**config.mk**
```make
export PLATFORM = ihp-sg13g2
export DESIGN_NAME = wgt_load_sched_flat
export DESIGN_NICKNAME = d
export VERILOG_FILES = /design/src/rtl/wgt_sched_pkg.sv /design/src/rtl/wgt_load_sched_if.sv /design/src/rtl/wgt_pingpong_tracker.sv /design/src/rtl/wgt_load_sched.sv /design/src/flat_wrapper.sv
export SDC_FILE = /design/constraint.sdc
export NUM_CORES = 1
export LEC_CHECK = 0
export BUFFER_PORTS_ARGS = -buffer_cell sg13g2_buf_2
export CAP_MARGIN = 15
export CORE_ASPECT_RATIO = 0.7
export CORE_UTILIZATION = 40
export CTS_CLUSTER_SIZE = 7
export DETAILED_ROUTE_END_ITERATION = 8
export PLACE_DENSITY = 0.58
export REMOVE_ABC_BUFFERS = 1
export SYNTH_ARGS = -nofsm -noshare
export SYNTH_HDL_FRONTEND = slang
export SYNTH_SLANG_ARGS = --single-unit
```
**constraint.sdc**
```tcl
create_clock -name clock -period 3.1 [get_ports clock]
set_input_delay 0.155 -clock clock [delete_from_list [all_inputs] [get_ports clock]]
set_output_delay 0.155 -clock clock [all_outputs]
set_load 0.05 [all_outputs]
```
**src/rtl/wgt_sched_pkg.sv**
```systemverilog
// Shared types and helpers for the weight-load scheduler: one-hot state
// encoding, kernel-size validation and kernel-area lookup.
package wgt_sched_pkg;

  localparam int SET_W_DEF  = 4;
  localparam int GRP_W_DEF  = 6;
  localparam int ADDR_W_DEF = 11;

  typedef enum logic [6:0] {
    ST_IDLE    = 7'b0000001,
    ST_CHECK   = 7'b0000010,
    ST_WAITBUF = 7'b0000100,
    ST_ISSUE   = 7'b0001000,
    ST_RUN     = 7'b0010000,
    ST_ADV     = 7'b0100000,
    ST_FIN     = 7'b1000000
  } state_t;

  function automatic logic ksize_valid(input logic [2:0] ksize);
    return (ksize == 3'd1) || (ksize == 3'd3) || (ksize == 3'd5);
  endfunction

  // Words per channel group in a kernel bank: ksize squared.
  function automatic logic [4:0] ksq_lookup(input logic [2:0] ksize);
    logic [4:0] ksq;
    case (ksize)
      3'd3:    ksq = 5'd9;
      3'd5:    ksq = 5'd25;
      default: ksq = 5'd1;
    endcase
    return ksq;
  endfunction

endpackage

```
**src/rtl/wgt_load_sched_if.sv**
```systemverilog
// Layer-configuration handshake between the layer controller (master) and
// the weight-load scheduler (slave).
interface wgt_load_sched_if import wgt_sched_pkg::*; #(
  parameter int SET_W = SET_W_DEF,
  parameter int GRP_W = GRP_W_DEF
) ();

  logic             cfg_valid;
  logic             cfg_ready;
  logic [2:0]       cfg_kernel_size;
  logic [SET_W-1:0] cfg_num_sets;
  logic [GRP_W-1:0] cfg_num_grps;
  logic             cfg_err;

  modport master (
    output cfg_valid, cfg_kernel_size, cfg_num_sets, cfg_num_grps,
    input  cfg_ready, cfg_err
  );

  modport slave (
    input  cfg_valid, cfg_kernel_size, cfg_num_sets, cfg_num_grps,
    output cfg_ready, cfg_err
  );

endinterface

```
**src/rtl/wgt_pingpong_tracker.sv**
```systemverilog
// Ping-pong weight buffer bookkeeping: which buffer is being written and
// which buffers hold a loaded tile not yet released by the PE array.
module wgt_pingpong_tracker (
  input  logic       clock,
  input  logic       rst,
  input  logic       set_full,
  input  logic       toggle,
  input  logic [1:0] rel,
  output logic       sel,
  output logic [1:0] full,
  output logic       free
);

  logic [1:0] set_mask;

  assign set_mask = set_full ? (sel ? 2'b10 : 2'b01) : 2'b00;
  assign free     = ~full[sel];

  // NOTE: state is updated with non-blocking assignments so every flop samples
  // pre-edge values; a blocking write here would leak into later reads.
  always_ff @(posedge clock or posedge rst) begin
    if (rst) begin
      sel  <= 1'b0;
      full <= 2'b00;
    end else begin
      // A load completing on the same edge as a release of that buffer wins.
      full <= set_mask | (full & ~rel);
      if (toggle) sel <= ~sel;
    end
  end

endmodule

```
**src/rtl/wgt_load_sched.sv**
```systemverilog
// Weight-load scheduler: walks one layer's (kernel set x channel group) tiles,
// triggers img2col_weight per tile and gates issue on a free ping-pong buffer.
module wgt_load_sched import wgt_sched_pkg::*; #(
  parameter int SET_W  = SET_W_DEF,
  parameter int GRP_W  = GRP_W_DEF,
  parameter int ADDR_W = ADDR_W_DEF
) (
  input  logic              clock,
  input  logic              rst,
  wgt_load_sched_if.slave   cfg,
  output logic              i2c_wgt_start,
  output logic [2:0]        i2c_kernel_size,
  input  logic              i2c_ready,
  output logic [SET_W-1:0]  bank_sel,
  output logic [ADDR_W-1:0] grp_base,
  output logic              wbuf_sel,
  output logic [1:0]        wbuf_full,
  input  logic [1:0]        wbuf_release,
  output logic              tile_last,
  output logic              busy,
  output logic              done
);

  state_t           state;
  logic [2:0]       ksize_q;
  logic [4:0]       ksq_q;
  logic [SET_W-1:0] sets_q;
  logic [SET_W-1:0] set_idx;
  logic [GRP_W-1:0] grps_q;
  logic [GRP_W-1:0] grp_idx;
  logic             cfg_err_q;
  logic             done_q;
  logic             buf_free;
  logic             buf_set;
  logic             buf_toggle;

  // Start is exactly the ISSUE state flop, so it drops on the edge that sees
  // the engine go busy and clears asynchronously with rst.
  assign i2c_wgt_start   = (state == ST_ISSUE);
  assign cfg.cfg_ready   = (state == ST_IDLE);
  assign busy            = (state != ST_IDLE);
  assign cfg.cfg_err     = cfg_err_q;
  assign done            = done_q;
  assign i2c_kernel_size = ksize_q;
  assign bank_sel        = set_idx;

  assign tile_last = (set_idx == sets_q - SET_W'(1)) &&
                     (grp_idx == grps_q - GRP_W'(1));

  assign buf_set    = (state == ST_RUN) && i2c_ready;
  assign buf_toggle = (state == ST_ADV);

  wgt_pingpong_tracker u_tracker (
    .clock    (clock),
    .rst      (rst),
    .set_full (buf_set),
    .toggle   (buf_toggle),
    .rel      (wbuf_release),
    .sel      (wbuf_sel),
    .full     (wbuf_full),
    .free     (buf_free)
  );

  always_ff @(posedge clock or posedge rst) begin
    if (rst) begin
      state     <= ST_IDLE;
      ksize_q   <= '0;
      ksq_q     <= '0;
      sets_q    <= '0;
      grps_q    <= '0;
      set_idx   <= '0;
      grp_idx   <= '0;
      grp_base  <= '0;
      cfg_err_q <= 1'b0;
      done_q    <= 1'b0;
    end else begin
      cfg_err_q <= 1'b0;
      done_q    <= 1'b0;
      case (state)
        ST_IDLE: begin
          if (cfg.cfg_valid) begin
            ksize_q  <= cfg.cfg_kernel_size;
            sets_q   <= cfg.cfg_num_sets;
            grps_q   <= cfg.cfg_num_grps;
            set_idx  <= '0;
            grp_idx  <= '0;
            grp_base <= '0;
            state    <= ST_CHECK;
          end
        end
        ST_CHECK: begin
          if (!ksize_valid(ksize_q) || (sets_q == '0) || (grps_q == '0)) begin
            cfg_err_q <= 1'b1;
            state     <= ST_IDLE;
          end else begin
            ksq_q <= ksq_lookup(ksize_q);
            state <= ST_WAITBUF;
          end
        end
        ST_WAITBUF: if (buf_free) state <= ST_ISSUE;
        ST_ISSUE:   if (!i2c_ready) state <= ST_RUN;
        ST_RUN:     if (i2c_ready) state <= ST_ADV;
        ST_ADV: begin
          // Base address accumulates ksq per group instead of multiplying.
          if (grp_idx == grps_q - GRP_W'(1)) begin
            grp_idx  <= '0;
            grp_base <= '0;
            set_idx  <= set_idx + SET_W'(1);
          end else begin
            grp_idx  <= grp_idx + GRP_W'(1);
            grp_base <= grp_base + ADDR_W'(ksq_q);
          end
          if (tile_last) begin
            done_q <= 1'b1;
            state  <= ST_FIN;
          end else begin
            state  <= ST_WAITBUF;
          end
        end
        ST_FIN:  state <= ST_IDLE;
        default: state <= ST_IDLE;
      endcase
    end
  end

endmodule

```
**src/flat_wrapper.sv**
```systemverilog
// flat-port wrapper written by rule: the top's interface ports become plain ports
module wgt_load_sched_flat import wgt_sched_pkg::*;
#(
  parameter int SET_W  = SET_W_DEF,
  parameter int GRP_W  = GRP_W_DEF,
  parameter int ADDR_W = ADDR_W_DEF
)
  (clock, rst, i2c_wgt_start, i2c_kernel_size, i2c_ready, bank_sel, grp_base, wbuf_sel, wbuf_full, wbuf_release, tile_last, busy, done, cfg_cfg_valid, cfg_cfg_kernel_size, cfg_cfg_num_sets, cfg_cfg_num_grps, cfg_cfg_ready, cfg_cfg_err);
  wgt_load_sched_if #(.SET_W(SET_W), .GRP_W(GRP_W)) cfg_i ();
  input  logic clock;
  input  logic rst;
  output logic i2c_wgt_start;
  output logic [2:0] i2c_kernel_size;
  input  logic i2c_ready;
  output logic [SET_W-1:0] bank_sel;
  output logic [ADDR_W-1:0] grp_base;
  output logic wbuf_sel;
  output logic [1:0] wbuf_full;
  input  logic [1:0] wbuf_release;
  output logic tile_last;
  output logic busy;
  output logic done;
  input wire logic [$bits(cfg_i.cfg_valid)-1:0] cfg_cfg_valid;
  input wire logic [$bits(cfg_i.cfg_kernel_size)-1:0] cfg_cfg_kernel_size;
  input wire logic [$bits(cfg_i.cfg_num_sets)-1:0] cfg_cfg_num_sets;
  input wire logic [$bits(cfg_i.cfg_num_grps)-1:0] cfg_cfg_num_grps;
  output wire logic [$bits(cfg_i.cfg_ready)-1:0] cfg_cfg_ready;
  output wire logic [$bits(cfg_i.cfg_err)-1:0] cfg_cfg_err;
  assign cfg_i.cfg_valid = cfg_cfg_valid;
  assign cfg_i.cfg_kernel_size = cfg_cfg_kernel_size;
  assign cfg_i.cfg_num_sets = cfg_cfg_num_sets;
  assign cfg_i.cfg_num_grps = cfg_cfg_num_grps;
  assign cfg_cfg_ready = cfg_i.cfg_ready;
  assign cfg_cfg_err = cfg_i.cfg_err;
  wgt_load_sched #(.SET_W(SET_W), .GRP_W(GRP_W), .ADDR_W(ADDR_W)) u_core (.clock(clock), .rst(rst), .cfg(cfg_i), .i2c_wgt_start(i2c_wgt_start), .i2c_kernel_size(i2c_kernel_size), .i2c_ready(i2c_ready), .bank_sel(bank_sel), .grp_base(grp_base), .wbuf_sel(wbuf_sel), .wbuf_full(wbuf_full), .wbuf_release(wbuf_release), .tile_last(tile_last), .busy(busy), .done(done));
endmodule
```
# Yosys cells after proc, flatten, opt, wreduce, memory -nomap -nowiden
# Cells that the tools add are included.
# op_classes
addsub	5
mul	0
n_div	0
magnitude_cmp	1
eq_ne	17
n_shift	0
mux	25
bitwise	5
n_reduce_logical	15
# ops
op	count
$pmux 7 s6	1
$mux 7	5
$mux 11	2
$pmux 11 s2	1
$mux 6	2
$pmux 6 s2	1
$add 11x5->11	1
$ne 2x2->1 const B	5
$pmux 5 s2	1
$mux 4	2
$pmux 4 s2	1
$eq 7x1->1 const B	1
$eq 7x2->1 const B	1
$eq 7x3->1 const B	1
$eq 7x4->1 const B	1
$eq 7x5->1 const B	1
$eq 7x6->1 const B	1
$ne 7x1->1 const B	1
$add 6x1->6 const B	1
$eq 6x6->1	1
$logic_not 6->1	1
$mux 1	6
$reduce_and 2->1	3
$sub 6x1->6 const B	1
other kinds (20)	26
# word_totals
reg_bits	51
latch_bits	0
mem_bits_rw	0
mem_bits_ro	0
in_bits	19
output_inout_bits	27
wordCells	80
n_memories	0

# Longest topological paths before layout
# Gate-level depths: netlist of the first run.
# logic_depth
depth_word	8
ltp_mapped	9
mapped_depth_nobuf	6

# By module
# Synthesis of the first run repeated with hierarchy kept, for this count alone.
# unflattened
cells_unflattened	279
hier_area_um2	4775.4
# by_module_without_submodules
module	n_inst	cells_each	area_each_um2	seq_area_each_um2
wgt_load_sched	1	267	4545.0	2253.5
wgt_pingpong_tracker	1	12	230.4	147.0

# Worst setup path after synthesis of the first run
# Ideal clock, no wire load.
# synth_timing
path_type	register -> register
start	register u_core.grps_q[2]
end	register u_core.done_q, in the netlist u_core.done
setup_ps	117
arrival_ps	1295
required_time_ps	2983
path_slack_ps	1688
path_stages_with_launch	8
path_buffers	1
period_less_slack_ps	1412
path_cell_list	dfrbpq_1 nor4_2 xor2_1 a221oi_1 nor3_2 buf_8 and4_2 and2_1
# synth_between
elab_chain_cells	5
# synth_rtl
element	line_no	rtl
start: declaration	wgt_load_sched.sv:29	logic [GRP_W-1:0] grps_q;
start signal: assignment	wgt_load_sched.sv:84	grps_q <= cfg.cfg_num_grps;
$sub 6x1->6	wgt_load_sched.sv:48	(grp_idx == grps_q - GRP_W'(1));
$eq 6x6->1	wgt_load_sched.sv:48	
$logic_and 1x1->1	wgt_load_sched.sv:47	assign tile_last = (set_idx == sets_q - SET_W'(1)) &&
via tile_last	flat_wrapper.sv:20	output logic tile_last;
$mux 1	wgt_load_sched.sv:113	if (tile_last) begin
$mux 1	wgt_load_sched.sv:79	case (state)
end signal: assignment	wgt_load_sched.sv:75	done_q <= 1'b0;
end signal: assignment	wgt_load_sched.sv:78	done_q <= 1'b0;
end signal: assignment	wgt_load_sched.sv:114	done_q <= 1'b1;
end: declaration	wgt_load_sched.sv:32	logic done_q;
# The timed path passes the listed nets, and every way through them passes these cells.
# A chain may end at the register's enable or synchronous reset.

# Worst setup path after layout of the first run
# layout_timing
start	register u_core.grps_q[2]
end	output port tile_last
# layout_between
elab_chain_cells	3
# layout_rtl
element	line_no
$sub 6x1->6	wgt_load_sched.sv:48
$eq 6x6->1	wgt_load_sched.sv:48
$logic_and 1x1->1	wgt_load_sched.sv:47
end: declaration	flat_wrapper.sv:20
# No other way between the ends.

==> metrics.cfg, run 1 <==
[status]
status=completed

[worst_setup_path]
worstSetupStartpoint=u_core.grps_q[2]$_DFFE_PP0P_
path_cells=nor4_2 -> xor2_1 -> a221oi_1 -> nor3_2 -> and4_2 -> buf_2
path_buf_inv=1
required_ns=2.94
critPathArrivalTime_ns=1.63
max_stage_delay_ns=0.24
cp_slowest_cell=nor4_2
worstSetupEndpointType=primary output
critical_path_class=flop to primary output
cp_top_family=simple AND/OR/NAND/NOR gates
rr_startpoint=u_core.grps_q[2]$_DFFE_PP0P_
start_kind=flop
crit_fanout=6

[global_routing]
grt.total_usage_pct=6.04
grt_max_degree=9
grt_pass1_vias=2192
antenna_found_initial=0
grt-ovfl-total=0
grt_first_pass_wirelength_microns=14100

[route]
wl_microns=8560
first_iter_violations=95
wl_metal4_microns=80
final_antenna_net_count=0
vias=2057
first_pass_iters=4
drc_errors=0
via_per_inst=5.95
wl_metal3_microns=4140
drt-metal2-wl_microns=4340
wl_per_cell_microns=24.7

[hold_path]
hold_start=wbuf_release[0]
hp-class=primary input to flop

[cts]
postCtsHoldBufs=0
cts_made_buffers=9
cts_tree=done
cts_setup_buffers=0
cts-root-buf=buf_4
htree_num_levels=3
cts.clk_slew.worst_paths_ns=0.05
cts_resized=0
cts_buffer_depth=2
clock-sinks=49
clock_latency_ns=0.23

[power_and_ir_drop]
netSwitchingFraction_pct=27.8
peakVddDrop_uv=4280
p_comb_share_pct=26.0
power.density_nw_per_um2=348
p_leak_nw=394
clkPwrFrac_pct=13.8
p_seq_share_pct=60.2
p_sw_mw=0.515
p_int_mw=1.34

[logic_synthesis]
yosys.area_share.simple_pct=25.0
ys_seq_area_share_pct=50.7
synth_compound_area_share_pct=7.17
syn_area_sq_um=4730
synthMuxAreaShare_pct=4.60
synth.distinct_cells=33
synth_seq_cells=49
synth-xor-area-share_pct=7.98
yosys-top-cells-area=dfrbpq_1, nor2_1, mux2_1, nand2_1, xnor2_1
synth_comb_area_leader=simple AND/OR/NAND/NOR gates
synthFlopType=dfrbpq_1
yosysWarnings=1
synth_top_area_share_pct=50.7
synthCells=278
yosys.area.top_type=dfrbpq_1
avgSynthCellArea_sq_um=17.0

[timing]
fin_crit_sh_pct=57.7
tightest_slew_ns=0.499
finalSetupTns_ns=0
slew_violations=0
max_freq_ghz=0.559
setup_viol=0
drv_fanout=0
fin_skew_ns=0.00499
hold_ws_ns=0.0604
fin_ws_ns=1.31
timing.final.crit_period_ns=1.79
rsz0062_at_grt=no
relSlewSlack_pct=80.1
hold_viol_final=0

[die]
core_area_sq_um=11300
rows=23
die_x_microns=165
start_util_pct=42.0
dieArea_sq_um=20800
die_h_microns=126
tapCellCount=0
ios=46

[placed_design]
place_area_sq_um=5150
dp.cells=330
io_buffer_count=45
routabilityCongestion=0.485
dp_slack_ns=1.51
dpl.hpwl_microns=6550

[run]
drv_cap=0

[finish]
fin_area_sq_um=5320
stdcell_count=346
antenna_cells=0
drive_gt1_share_pct=17.6
area_growth_syn_to_layout_pct=12.3
finalNetCount=360

## per-layer routing
metal	global-route usage [%]	vias to the layer above	part of all wire (%)
Metal4	0	0	0.93
Metal5	0	-	0
Metal2	14.2	924	51
Metal3	10.3	16	48
Metal1	-	1117	-
## worst register-to-register path, stage delays in order (launching register included)
cell and delay (ns):
dfrbpq_1 0.23, nor4_2 0.24, xor2_1 0.17, a221oi_1 0.16, nor3_2 0.20, a21o_1 0.23, buf_1 0.19, nor2_1 0.07
## state kept, by name, summed over array words and instances, names as in the netlist
name                    flops
u_core.sets_q               4
u_core.grps_q               6
u_core.cfg.cfg_err          1
u_core.state                7
u_core.i2c_kernel_size      3
u_core.grp_idx              6
u_core.u_tracker.sel        1
u_core.bank_sel             4
u_core.done                 1
u_core.u_tracker.full       2
u_core.grp_base            11
u_core.ksq_q                3
## cell usage after synthesis, types with 3 or more instances
cell type  instances
dfrbpq_1          49
nor2_1            30
nand2_1           28
inv_1             21
o21ai_1           18
xnor2_1           14
mux2_1            12
xor2_1            12
nor4_1            11
nand3_1           10
nand4_1           10
and2_1             7
nor3_1             7
nand2b_1           6
a21o_1             5
a21oi_1            4
nor2b_1            4
a22oi_1            3
and3_1             3
or2_1              3
or3_1              3
## stage by stage
step,power (mW),util (%)
finish,1.85,47.2
global route,1.95,47.2
CTS,1.87,47.2
detailed placement,1.61,45.7
global placement,1.60,45.7
floorplan,1.47,-
## power groups by stage
stage | Combinational, mW | Clock [mW] | Sequential [mW]
after floorplan | 0.322 | 0 | 1.15
after global placement | 0.473 | 0 | 1.13
after detailed placement | 0.477 | 0 | 1.13
after CTS | 0.483 | 0.266 | 1.12
after global routing | 0.531 | 0.289 | 1.13
final | 0.481 | 0.256 | 1.12
## area by class of cell
class	instances	area [sq um]
Clock buffer	9	131
Clock inverter	7	38.1
Fill cell	670	5950
Inverter	22	122
Multi-Input combinational cell	200	2120
Sequential cell	49	2400
Timing Repair Buffer	59	510
## logic make-up after synthesis
family                    count (synthesis)
buffers and inverters                    29
DFF                                      49
muxes                                    12
and+or+nand+nor                         129
AOI/OAI and AO/OA                        33
xor gates and xnor gates                 26
## cells in the final DEF, fill, tap and decap left out, drive strengths merged
cell     n
xor2    12
a21o     5
nand3b   1
inv     29
nand3   10
or3      3
nor3     9
a21oi    5
o21ai   18
nor2b    4
nand2   28
dfrbpq  49
a221oi   2
nor2    30
xnor2   14
or2      3
a22oi    3
mux2    12
buf     68
nand2b   6
and4     2
nand4   10
nor4    13
and3     3
and2     7
## worst paths after layout
check	end	slack (ns)	cells past startpoint
min in group asynchronous	u_core.grp_base[5]$_DFFE_PP0P_	0.23	2
worst min-delay path	u_core.u_tracker.full[0]$_DFF_PP0_	0.06	2
worst max register to register	u_core.grp_base[7]$_DFFE_PP0P_	1.49	7
worst min register to register	u_core.u_tracker.full[0]$_DFF_PP0_	0.31	2
max in group asynchronous	u_core.u_tracker.full[1]$_DFF_PP0_	2.08	5
worst max-delay path	tile_last	1.31	6
Note: power is estimated with default switching activity, not from simulation.
==> run 2: changes to the inputs <==
- ABC_AREA: unset -> 1
- clock period: 3.1 -> 1.7 ns (I/O delays scaled with it)
==> metrics.cfg, run 2 <==
[finish]
reg_top3=u_core.grp_base (11), u_core.state (7)
stdcell_count=384  ; +11%
finalNetCount=398  ; +11%
layout_common_cells=nand2_1, dfrbpq_1, inv_1
largest_reg_flops=11  ; unchanged
final_common_cell=nand2_1
antenna_cells=0  ; unchanged
drive_gt1_share_pct=17.4  ; -0.18 points
area_growth_syn_to_layout_pct=16.0
regMostFlops=u_core.grp_base
final_core_util_pct=48.0  ; +0.84 points

[worst_setup_path]
max_stage_delay_ns=0.22  ; -0.02 ns
crit_fanout=6  ; unchanged
path_cells=nor2_2 -> nand3_1 -> nor2_1 -> nand2_1 -> nand3_1 -> nand2_1 -> nor2_2 -> nand2b_1 -> inv_1 -> buf_2
worstSetupEndpointType=primary output
cp_slowest_cell=dfrbpq_1
critPathArrivalTime_ns=1.46  ; -0.17 ns
critical_path_class=flop to primary output
required_ns=1.62  ; -1.32 ns
start_kind=flop

[route]
first_pass_iters=4  ; unchanged
drc_errors=0  ; unchanged
final_antenna_net_count=0  ; unchanged
via_per_inst=5.52  ; -7.2%
wl_metal4_microns=89  ; +11%
drt-metal2-wl_microns=4210  ; -3.1%
wl_per_cell_microns=21.7  ; -12%
wl_metal3_microns=4050  ; -2.0%
wl_microns=8350  ; -2.4%
vias=2119  ; +3.0%
first_iter_violations=96  ; +1.1%

[die]
rows=23  ; unchanged
core_area_sq_um=11100  ; -1.5%
die_x_microns=163  ; -1.1%
tapCellCount=0  ; unchanged
start_util_pct=41.4  ; -0.59 points
dieArea_sq_um=20300  ; -2.2%
die_h_microns=125  ; -1.0%
ios=46  ; unchanged

[cts]
clock_latency_ns=0.24  ; about the same
cts.clk_slew.worst_paths_ns=0.05  ; about the same
cts-root-buf=buf_4
cts_tree=done
cts_buffer_depth=2  ; unchanged
clock-sinks=49  ; unchanged
htree_num_levels=3  ; unchanged
cts_made_buffers=9  ; unchanged

[global_routing]
grt.total_usage_pct=5.92  ; -0.11 points
grt_max_degree=9  ; unchanged
grt_pass1_vias=2301  ; +5.0%
grt_first_pass_wirelength_microns=13600  ; -3.5%
antenna_found_initial=0  ; unchanged
grt-ovfl-total=0  ; unchanged

[logic_synthesis]
ys_seq_area_share_pct=52.2  ; +1.5 points
synthFlopType=dfrbpq_1
synth.distinct_cells=23  ; -30%
syn_area_sq_um=4600  ; -2.9%
synthCells=305  ; +9.7%
avgSynthCellArea_sq_um=15.1  ; -11%
synth_top_area_share_pct=52.2  ; +1.5 points
yosys-top-cells-area=dfrbpq_1, nand2_1, nor2_1, inv_1, xnor2_1
synth_most_common_cell=nand2_1
synthTopCellsByCount=nand2_1, dfrbpq_1, inv_1
synth_seq_cells=49  ; unchanged
yosys.area.top_type=dfrbpq_1
yosysWarnings=1  ; unchanged

[run]
drv_cap=0  ; unchanged

[placed_design]
io_buffer_count=45  ; unchanged
dp.cells=362  ; +9.7%
routabilityCongestion=0.498  ; +2.7%
dpl.hpwl_microns=6550  ; about the same

[timing]
setup_viol=0  ; unchanged
max_freq_ghz=0.646
timing.final.crit_period_ns=1.55
relSlewSlack_pct=88.8  ; +8.7 points
drv_fanout=0  ; unchanged
fin_skew_ns=0.00505  ; +0.0000615 ns
hold_viol_final=0  ; unchanged
finalSetupTns_ns=0  ; unchanged
rsz0062_at_grt=yes
slew_violations=0  ; unchanged
hold_ws_ns=0.0199  ; -0.0405 ns
tightest_slew_ns=0.281  ; -0.218 ns
fin_crit_sh_pct=91.0

[hold_path]
hp-class=primary input to flop

[status]
status=completed

[power_and_ir_drop]
p_leak_nw=378  ; -4.1%
peakVddDrop_uv=4000  ; -6.6%
power.density_nw_per_um2=610  ; +75%
power.total_mw=3.25  ; +76%

[run 2: report_power, final]
part	internal [mW]	switching (mW)
clock network	0.207	0.261
logic	0.309	0.512
registers	1.85	0.117
[run 2: cell families after synthesis]
group,after synthesis,share of synthesized area (%)
multiplexers,5,1.97
buffers and inverters,45,5.53
AO/OA/AOI/OAI,26,5.21
AND/OR/NAND/NOR,162,29.4
flip-flops,49,52.2
XOR/XNOR,18,5.68
[run 2: worst paths after layout]
| check | depth (start not counted) | end | slack (ns) | start |
|---|---|---|---|---|
| worst min-delay path | 3 | u_core.i2c_kernel_size[2]$_DFFE_PP0P_ | 0.02 | cfg_cfg_kernel_size[2] |
| max in group asynchronous | 4 | u_core.ksq_q[0]$_DFFE_PP0P_ | 1.10 | rst |
| worst min register to register | 2 | u_core.u_tracker.full[0]$_DFF_PP0_ | 0.32 | u_core.u_tracker.full[0]$_DFF_PP0_ |
| min in group asynchronous | 2 | u_core.grp_base[8]$_DFFE_PP0P_ | 0.15 | rst |
| worst max-delay path | 10 | tile_last | 0.15 | u_core.grps_q[1]$_DFFE_PP0P_ |
| worst max register to register | 12 | u_core.grp_idx[3]$_DFFE_PP0P_ | 0.22 | u_core.grps_q[1]$_DFFE_PP0P_ |
[run 2: per-stage QoR]
| stage | setup WS (ns) | area (sq um) |
|---|---|---|
| finish | 0.152 | 5330 |
| global route | -0.0343 | 5330 |
| CTS | 0.0302 | 5300 |
| detailed placement | 0.109 | 5090 |
| global placement | 0.199 | 5090 |
| floorplan | 0.0632 | 4570 |
[run 2: layout make-up]
cell class                 count  area, sq um
clock buffer                   9          131
clock inverter                 7         38.1
fill                         688         5770
inverter                      41          223
multi-input combinational    211         1950
sequential                    49         2400
timing repair buffer          67          590
[run 2: metal layers]
layer   part of all wire, %  vias up  global-route usage [%]
Metal1                    -     1169                       -
Metal2                   50      924                    13.1
Metal3                   49       26                    10.7
Metal4                  1.1        0                       0
Metal5                    0        -                       0
[run 2: critical path: cells and delay by family (launching register included)]
family | cells | cell delay [ns]
flip-flops | 1 | 0.22
buffers and inverters | 2 | 0.18
AND/OR/NAND/NOR | 8 | 0.82
[run 2: what timing repair did]
action                                 CTS  global route
setup endpoints to repair                1             7
gates resized for setup                  0             2
setup buffers                            1             3
pin swaps                                0             1
hold buffers                             2             0
endpoints found under the hold margin    2             0
==> run 3: changes to the inputs <==
- CTS_BUF_LIST: unset -> sg13g2_buf_4
- HOLD_SLACK_MARGIN: unset -> 0.1
==> metrics.cfg, run 3 (synthesis gave the netlist of run 2 again) <==
[global_routing]
grt_max_degree=9  ; unchanged
grt-ovfl-total=0  ; unchanged
grt.total_usage_pct=5.97  ; +0.049 points
grt_pass1_vias=2366  ; +2.8%
grt_first_pass_wirelength_microns=13800  ; +1.9%
antenna_found_initial=0  ; unchanged

[finish]
reg_top3=u_core.grp_base (11), u_core.state (7)
final_core_util_pct=50.1  ; +2.1 points
regMostFlops=u_core.grp_base
finalNetCount=412  ; +3.5%
final_common_cell=nand2_1
drive_gt1_share_pct=16.8  ; -0.61 points
largest_reg_flops=11  ; unchanged
antenna_cells=0  ; unchanged
fin_area_sq_um=5560  ; +4.3%
layout_common_cells=nand2_1, dfrbpq_1, inv_1
area_growth_syn_to_layout_pct=21.0

[timing]
fin_crit_sh_pct=92.1  ; +1.1 points
timing.final.crit_period_ns=1.57  ; +0.0186 ns
relSlewSlack_pct=88.8  ; about the same
max_freq_ghz=0.638  ; -1.2%
tightest_slew_ns=0.280  ; -0.000985 ns
fin_ws_ns=0.134  ; -0.0186 ns
hold_viol_final=0  ; unchanged
finalSetupTns_ns=0  ; unchanged
fin_skew_ns=0.00544  ; +0.000398 ns
drv_fanout=0  ; unchanged
slew_violations=0  ; unchanged
rsz0062_at_grt=yes
setup_viol=0  ; unchanged

[die]
core_area_sq_um=11100  ; unchanged
die_x_microns=163  ; unchanged
die_h_microns=125  ; unchanged
ios=46  ; unchanged
tapCellCount=0  ; unchanged
rows=23  ; unchanged
dieArea_sq_um=20300  ; unchanged
start_util_pct=41.4  ; unchanged

[worst_setup_path]
worstSetupEndpointType=primary output
required_ns=1.62  ; about the same
r2r_slack_ns=0.19  ; -0.03 ns
crit_fanout=6  ; unchanged
critPathArrivalTime_ns=1.48  ; +0.02 ns
start_kind=flop
max_stage_delay_ns=0.22  ; about the same
cp_top_family=simple AND/OR/NAND/NOR gates
critical_path_class=flop to primary output
cp_slowest_cell=dfrbpq_1
path_buf_inv=2  ; unchanged
path_cells=nor2_2 -> nand3_1 -> nor2_1 -> nand2_1 -> nand3_1 -> nand2_1 -> nor2_2 -> nand2b_1 -> inv_1 -> buf_2

[power_and_ir_drop]
p_sw_mw=0.893  ; +0.37%
p_int_mw=2.38  ; +0.72%
peakVddDrop_uv=3910  ; -2.1%
clkPwrFrac_pct=14.4  ; about the same
power.density_nw_per_um2=589  ; -3.5%
p_leak_nw=370  ; -2.2%
p_comb_share_pct=25.7  ; +0.5 points
netSwitchingFraction_pct=27.3  ; -0.069 points
p_seq_share_pct=59.9  ; -0.5 points

[route]
first_iter_violations=83  ; -14%
first_pass_iters=4  ; unchanged
drc_errors=0  ; unchanged
final_antenna_net_count=0  ; unchanged
wl_microns=8390  ; +0.51%
via_per_inst=5.48  ; -0.69%
wl_per_cell_microns=21.1  ; -3.0%
vias=2181  ; +2.9%

[placed_design]
io_buffer_count=45  ; unchanged
dp_slack_ns=0.109  ; unchanged
place_area_sq_um=5090  ; unchanged
routabilityCongestion=0.498  ; unchanged
dpl.hpwl_microns=6550  ; unchanged

[cts]
htree_num_levels=3  ; unchanged
cts-root-buf=buf_4
cts_buffer_depth=2  ; unchanged
cts.clk_slew.worst_paths_ns=0.05  ; about the same
clock-sinks=49  ; unchanged
clock_latency_ns=0.24  ; about the same
cts_made_buffers=9  ; unchanged
cts_tree=done

[hold_path]
hp-class=primary input to flop

[status]
status=completed

[run]
drv_cap=0  ; unchanged

==> run 3: changes by cell type in the layout (fill, tap and decap cells not counted) <==
cell | before | now
dlygate4sd3_1 | 2 | 16
==> run 3: routing by layer <==
layer	GRT usage, %	vias up	routed length (microns)
Metal2	13.2	958	4230
Metal3	10.9	23	4080
Metal1	-	1200	-
Metal4	0	0	82
Metal5	0	-	0
==> run 3: power groups by stage <==
stage	logic [mW]	registers (mW)	clock network [mW]
2_1_floorplan	0.529	2.04	0
3_3_place_gp	0.811	1.98	0
3_5_place_dp	0.811	1.98	0
4_1_cts	0.840	1.96	0.485
5_1_grt	0.939	1.99	0.533
6_report	0.842	1.96	0.471
==> run 3: what timing repair did <==
action                                  in CTS  in global routing
endpoints found under the hold margin       18                  0
endpoints found under the setup margin       1                  6
hold buffers                                16                  0
setup buffers                                1                  3
resized for setup                            0                  2
pin swaps                                    0                  1
==> run 3: worst register-to-register path, stage by stage (launching register included) <==
cell      delay [ns]
dfrbpq_1        0.22
nor2_2          0.11
nand3_1         0.15
nor2_1          0.11
nand2_1         0.08
nand2_1         0.04
nand2_1         0.05
nand2_1         0.06
nor2_2          0.07
nand2_1         0.06
nand2_2         0.11
buf_1           0.15
nor3_1          0.13
==> run 3: metrics by stage <==
step                cells  power [mW]  hold slack, ns
global placement      362        2.79           0.228
detailed placement    362        2.80           0.233
global route          398        3.46           0.135
floorplan             301        2.56           0.159
finish                398        3.27           0.125
CTS                   395        3.29           0.112
==> run 3: final timing paths <==
path | from | cells past startpoint | end
worst max-delay path | u_core.grps_q[1]$_DFFE_PP0P_ | 10 | tile_last
worst min-delay path | cfg_cfg_valid | 5 | u_core.state[0]$_DFFE_PP1P_
worst max register to register | u_core.grps_q[1]$_DFFE_PP0P_ | 12 | u_core.grp_idx[3]$_DFFE_PP0P_
worst min register to register | u_core.grp_base[4]$_DFFE_PP0P_ | 2 | u_core.grp_base[4]$_DFFE_PP0P_
max in group asynchronous | rst | 4 | u_core.ksq_q[0]$_DFFE_PP0P_
min in group asynchronous | rst | 2 | u_core.grp_base[8]$_DFFE_PP0P_
==> run 3: layout make-up <==
type | instances | area, sq um
sequential | 49 | 2400
clock inverter | 7 | 38.1
inverter | 41 | 223
timing repair buffer | 81 | 818
clock buffer | 9 | 131
fill | 667 | 5540
multi-input combinational | 211 | 1950
